### config.mk
export PLATFORM = ihp-sg13g2
export DESIGN_NAME = cart_mapper_wr_ctrl
export DESIGN_NICKNAME = d
export VERILOG_FILES = /design/src/rtl/cart_mapper_wr_ctrl.sv
export SDC_FILE = /design/constraint.sdc
export NUM_CORES = 1
export LEC_CHECK = 0
export ABC_CLOCK_PERIOD_IN_PS = 1340
export BUFFER_PORTS_ARGS = -buffer_cell sg13g2_buf_1
export CELL_PAD_IN_SITES_DETAIL_PLACEMENT = 1
export CELL_PAD_IN_SITES_GLOBAL_PLACEMENT = 2
export CORE_MARGIN = 20
export CORE_UTILIZATION = 30
export DETAILED_ROUTE_END_ITERATION = 12
export GPL_TIMING_DRIVEN = 0
export PLACE_DENSITY_LB_ADDON = 0.15
export SLEW_MARGIN = 20
export SYNTH_ARGS = -nofsm -noshare
export SYNTH_HDL_FRONTEND = slang
export SYNTH_SLANG_ARGS = --single-unit
### constraint.sdc
create_clock -name clk_i -period 1.34 [get_ports clk_i]
set_clock_uncertainty 0.05 [all_clocks]
set_input_delay 0.067 -clock clk_i [delete_from_list [all_inputs] [get_ports clk_i]]
set_output_delay 0.067 -clock clk_i [all_outputs]
set_load 0.02 [all_outputs]
### src/rtl/cart_mapper_wr_ctrl.sv
// CPU-side cartridge bus front end: decodes PRG-ROM/PRG-RAM cycles and sequences
// mapper register writes, optionally ANDing write data with the ROM byte (bus conflicts).
module cart_mapper_wr_ctrl #(
  parameter int unsigned BUS_CONFLICTS = 1,
  parameter int unsigned ROM_LATENCY   = 1,
  parameter int unsigned PRG_ROM_16K   = 0
) (
  input  logic        clk_i,
  input  logic        rst_i,
  input  logic [15:0] cpu_addr_i,
  input  logic        cpu_rd_i,
  input  logic        cpu_wr_i,
  input  logic [7:0]  cpu_wr_data_i,
  input  logic [7:0]  prg_rom_data_i,
  output logic [14:0] prg_rom_addr_o,
  output logic        prg_rom_rd_o,
  output logic [12:0] prg_ram_addr_o,
  output logic        prg_ram_rd_o,
  output logic        prg_ram_wr_o,
  output logic        mapper_wr_o,
  output logic [7:0]  mapper_wr_data_o,
  output logic        busy_o,
  output logic        wr_drop_o
);

  typedef enum logic [1:0] {IDLE, CONF_RD, CONF_WAIT, COMMIT} state_t;

  localparam logic [14:0] ROM_MASK = (PRG_ROM_16K != 0) ? 15'h3FFF : 15'h7FFF;
  localparam logic [2:0]  CNT_INIT = 3'(ROM_LATENCY - 1);

  state_t      state_q, state_d;
  logic [14:0] addr_q, addr_d;
  logic [7:0]  data_q, data_d;
  logic [2:0]  cnt_q, cnt_d;
  logic        mapper_wr_q, mapper_wr_d;
  logic [7:0]  mapper_wr_data_q, mapper_wr_data_d;
  logic        wr_drop_q, wr_drop_d;

  logic rom_space, ram_space, rom_wr, rd_only, busy;

  assign rom_space = cpu_addr_i[15];
  assign ram_space = (cpu_addr_i[15:13] == 3'b011);
  assign rom_wr    = cpu_wr_i & rom_space;
  // a simultaneous write wins, so the read half of the cycle is discarded
  assign rd_only   = cpu_rd_i & ~cpu_wr_i;
  assign busy      = (state_q != IDLE);

  always_comb begin
    state_d          = state_q;
    addr_d           = addr_q;
    data_d           = data_q;
    cnt_d            = cnt_q;
    mapper_wr_d      = 1'b0;
    mapper_wr_data_d = mapper_wr_data_q;
    wr_drop_d        = wr_drop_q;
    case (state_q)
      IDLE: begin
        if (rom_wr) begin
          addr_d  = cpu_addr_i[14:0];
          data_d  = cpu_wr_data_i;
          state_d = (BUS_CONFLICTS != 0) ? CONF_RD : COMMIT;
        end
      end
      CONF_RD: begin
        cnt_d   = CNT_INIT;
        state_d = CONF_WAIT;
      end
      CONF_WAIT: begin
        if (cnt_q == 3'd0) begin
          data_d  = prg_rom_data_i & data_q;
          state_d = COMMIT;
        end else begin
          cnt_d = cnt_q - 3'd1;
        end
      end
      COMMIT: begin
        mapper_wr_d      = 1'b1;
        mapper_wr_data_d = data_q;
        state_d          = IDLE;
      end
      default: state_d = IDLE;
    endcase
    if (busy && rom_wr) wr_drop_d = 1'b1;
  end

  always_ff @(posedge clk_i) begin
    if (rst_i) begin
      state_q          <= IDLE;
      addr_q           <= '0;
      data_q           <= '0;
      cnt_q            <= '0;
      mapper_wr_q      <= 1'b0;
      mapper_wr_data_q <= '0;
      wr_drop_q        <= 1'b0;
    end else begin
      state_q          <= state_d;
      addr_q           <= addr_d;
      data_q           <= data_d;
      cnt_q            <= cnt_d;
      mapper_wr_q      <= mapper_wr_d;
      mapper_wr_data_q <= mapper_wr_data_d;
      wr_drop_q        <= wr_drop_d;
    end
  end

  always_comb begin
    prg_rom_addr_o = (busy ? addr_q : cpu_addr_i[14:0]) & ROM_MASK;
    prg_rom_rd_o   = busy ? (state_q == CONF_RD) : (rd_only & rom_space);
    prg_ram_addr_o = cpu_addr_i[12:0];
    prg_ram_rd_o   = rd_only & ram_space;
    prg_ram_wr_o   = cpu_wr_i & ram_space;
  end

  assign mapper_wr_o      = mapper_wr_q;
  assign mapper_wr_data_o = mapper_wr_data_q;
  assign busy_o           = busy;
  assign wr_drop_o        = wr_drop_q;

endmodule

After elaboration in Yosys (flattened, before gate mapping)
Index checks and enable logic that the tools add are counted.

Bits in registers: 38. Output and inout bits: 42. Word-level logic and storage cells: 43.

Add/subtract/negate cells: 1. Equality and inequality tests: 7. Muxes and demuxes: 11. Bitwise gates (word level): 7. Reduce and logical (&&, ||, !) cells: 10.

Operator list (number): $mux W8 (2); $pmux W8 S2 (1); $mux W15 (1); $and A8 B8 Y8 (1); $pmux W2 S4 (1); $ne A2 B2 Y1 const B (3); $pmux W3 S2 (1); $reduce_and A2 Y1 (3); $reduce_bool A2 Y1 (3); $and A1 B1 Y1 (5); $eq A2 B2 Y1 const B (2); $mux W2 (2); $eq A3 B2 Y1 const B (1); $logic_not A3 Y1 (1); $mux W3 (1); $reduce_and A3 Y1 (1); $sub A3 B1 Y3 const B (1); $eq A2 B1 Y1 const B (1); $logic_not A2 Y1 (1); $mux W1 (2); $logic_and A1 B1 Y1 (1); $not A1 Y1 (1).

Depth between registers and ports, before layout
Depth in word-level cells: 4. Gate-level depth with buffers: 8.

Worst setup path after synthesis
OpenSTA, ideal clock, no wires.

Kind: register -> register. From: register state_q[0]. To: register addr_q[2]. Arrival time: 0.755 ns. Required time: 1.164 ns. Setup slack: 0.409 ns. Cell stages (with the launch flop): 9. Path buffers: 4. Period minus slack after synthesis: 0.931 ns. Cells stage by stage: dfrbpq_1 > buf_8 > nor2_2 > buf_8 > and2_1 > buf_8 > buf_16 > nand2_2 > a21oi_2.

Word-level cells in the longest chain between the ends: 2.

Ends and longest elaborated chain: from (decl) (line 31) `state_t state_q, state_d;`; from (signal assigned) (line 96) `state_q <= state_d;`; $logic_not A2 Y1 (line 56) `case (state_q)`; $reduce_and A2 Y1 (no line); to (signal assigned) (line 97) `addr_q <= addr_d;`; to (decl) (line 32) `logic [14:0] addr_q, addr_d;`.

Every way passes these cells. A chain may end at the register's enable or synchronous reset.

Worst setup path after layout
From: register state_q[0]. To: output port prg_rom_addr_o[6].

Word-level cells in the longest chain between the ends: 2.

Ends and longest elaborated chain: $reduce_bool A2 Y1 (line 46) `assign busy = (state_q != IDLE);`; $mux W15 (line 107) `prg_rom_addr_o = (busy ? addr_q : cpu_addr_i[14:0]) & ROM_MASK;`; to (decl) (line 15) `output logic [14:0] prg_rom_addr_o,`.

Every way passes these cells.

==> metrics.md <==
| Metric | Value |
|---|---|
| Via count | 1,795 |
| Setup repair after global routing missed its margin | no |
| # H-tree levels | 3 |
| Cell variety after synth | 23 |
| # fillers | 883 |
| Root Buffer Master | buf_4 |
| Clk slew on worst S/H paths | 0.04 ns |
| Total grt overflow | 0 |
| Pre-CTS WS | -0.381 ns |
| Min-Delay Path Class | input port to flop |
| Flops & latches, synth | 38 |
| Min-delay src | cpu_wr_data_i[2] |
| Final period util | 93.1% |
| Tapcell Cnt | 0 |
| Highest clock rate | 0.801 GHz |
| # IOs | 78 |
| # diodes | 0 |
| Final hold viol count | 0 |
| Synth Cell Area | 0.00390 mm^2 |
| Ys flop type | dfrbpq_1 |
| Sequential share of the synthesized area | 47.7% |
| Setup TNS | 0 ns |
| Max clock buf depth | 2 |
| Max-capacitance violation count | 0 |
| Non-filler cells, final | 375 |
| Status | finished clean |
| Mapped Cells | 221 |
| Peak fanout along the critical path | 8 |
| Data required, critical path | 1.22 ns |
| FF-to-FF Start | state_q[0] |
| Hold_ws | 0.0986 ns |
| Via density | 4.79 |
| Die height | 154 um |
| # clock sinks | 38 |
| CP Data Arrival Time | 1.13 ns |
| # DRC | 0 |
| Number of global-route vias before repair | 2,040 |
| Die Area | 0.0237 mm^2 |
| Layout area overhead | 39.3% |
| Pre-Repair DR Iteration Count | 4 |
| PortBufs | 76 |
| Row cnt | 29 |
| Final setup viols | 0 |
| Dpl cells | 348 |
| Post-synth top cells | 38 x dfrbpq_1, 36 x nand2_1, 23 x mux2_1 |
| Core Region | 0.0125 mm^2 |
| Routed length per instance | 24.8 um |
| Gpl congestion | 0.527 |
| Worst vdd ir | 3050 uV |
| Fin nets | 411 |
| Measured slew at the worst slew-check pin | 0.259 ns |
| Antenna Nets Post-Route | 0 |
| Pin count of the biggest net entering global routing | 9 |
| Detailed Place HPWL | 7270 um |
| Top cell type's share of synthesized area | 47.7% |
| Total CTS buffers | 9 |
| Relative slew slack | 89.7% |
| Layout cell share with drive strength beyond 1 | 21.1% |
| Die X | 154 um |
| Leak Pwr | 440 nW |
| Mean Syn Cell Area | 17.7 um^2 |
| CTS tree | built |
| Crit path capture type | output pin |
| Synth warn | 1 |
| Slew Viols, Final | 0 |
| Final Instance Area | 0.00544 mm^2 |
| Total Routed Length | 9290 um |
| Cell taking the most area after synthesis | dfrbpq_1 |
| Top post-synthesis cells by area | dfrbpq_1 48%, mux2_1 11%, nand2_1 6.7%, a21oi_2 4.5%, nand2_2 3.6% |
| Iter 0 DRT Violations | 38 |
| Setup WS post-layout | 0.0919 ns |
| First-pass GRT wire length | 14,400 um |
| Tmin final | 1.25 ns |
| Worst Setup Path Type | flop to output pin |
| CP Launch Type | flop |
| Worst Setup SP | state_q[0] |
| Most frequent cell after synthesis | dfrbpq_1 |
| Initial antenna violation count | 0 |
| Total GRT Usage | 5.60% |
| Worst-skew pair later-pin latency | 0.23 ns |
| PD cells | 494 mW/mm^2 |
| Post-DP Area | 0.00482 mm^2 |
| Pins over their fanout limit | 0 |
| Initial Utilization | 31.3% |
==> metal layers <==
layer   global-route usage (%)  routed length, um
Metal5                       0                  0
Metal4                       0                 30
Metal3                    8.79               4080
Metal2                    14.3               5190
==> layout by cell type, fill, tap and decap left out <==
master,n
a21oi_1,15
a21oi_2,12
a22oi_1,2
and2_1,4
buf_1,91
buf_16,6
buf_2,13
buf_4,11
buf_8,6
dfrbpq_1,37
dfrbpq_2,1
dlygate4sd3_1,16
inv_1,5
mux2_1,23
nand2_1,36
nand2_2,13
nand2b_1,4
nand3b_1,2
nor2_1,17
nor2_2,9
nor2b_1,1
nor3_1,4
nor3_2,8
nor4_1,1
tiehi,38
==> flip-flops by register name, indices dropped and copies added, names as in the netlist <==
register	flops
addr_q	15
data_q	8
mapper_wr_data_o	8
cnt_q	3
state_q	2
mapper_wr_o	1
wr_drop_o	1
==> cells by family (layout without fill, tap and decap cells) <==
| logic type | after synthesis | in the layout | synth area share (%) |
|---|---|---|---|
| AO/OA/AOI/OAI | 29 | 29 | 8.51 |
| buffers and inverters | 31 | 148 | 9.62 |
| flip-flops | 38 | 38 | 47.7 |
| multiplexers | 23 | 23 | 10.7 |
| other | 1 | 38 | 0.186 |
| AND/OR/NAND/NOR | 99 | 99 | 23.3 |
==> layout make-up <==
class / count / area (um^2) / area share (%)
Clock inverter: 2 / 10.9 / 0.200
Clock buffer: 9 / 131 / 2.40
Multi-Input combinational cell: 151 / 1660 / 30.5
Sequential cell: 38 / 1860 / 34.3
Timing Repair Buffer: 108 / 1130 / 20.9
Inverter: 3 / 16.3 / 0.300
Buffer: 26 / 348 / 6.41
Tie cell: 38 / 276 / 5.07
==> stage by stage <==
step	power, mW	utilization [%]
detailed placement	2.08	38.7
global placement	2.06	37.9
finish	2.69	43.6
CTS	2.71	43.5
global route	2.82	43.6
floorplan	1.93	-
==> critical path: stages, from the launching register on <==
cell	delay [ns]
dfrbpq_2	0.21
buf_16	0.09
nor2_2	0.07
buf_8	0.08
buf_16	0.07
buf_16	0.06
buf_16	0.07
mux2_1	0.17
buf_8	0.09
==> final timing paths <==
path	slack [ns]	to	cells past startpoint
max	0.09	prg_rom_addr_o[6]	8
min	0.1	data_q[2]	4
max reg2reg	0.09	addr_q[5]	10
min reg2reg	0.24	wr_drop_o	2
==> power by group <==
group | switching [mW] | total (mW) | internal (mW)
Clock | 0.271 | 0.522 | 0.251
Sequential | 0.0180 | 1.61 | 1.59
Combinational | 0.258 | 0.553 | 0.295
Total | 0.546 | 2.69 | 2.14
==> what timing repair did <==
item | in CTS | in global routing
hold buffers | 16 | 0
pin swaps | 1 | 1
endpoints found under the setup margin | 40 | 26
setup buffers | 1 | 1
hold endpoints to repair | 19 | 0
cloned | 0 | 0
gates resized for setup | 29 | 6
Note: power is estimated with default switching activity, not from simulation.
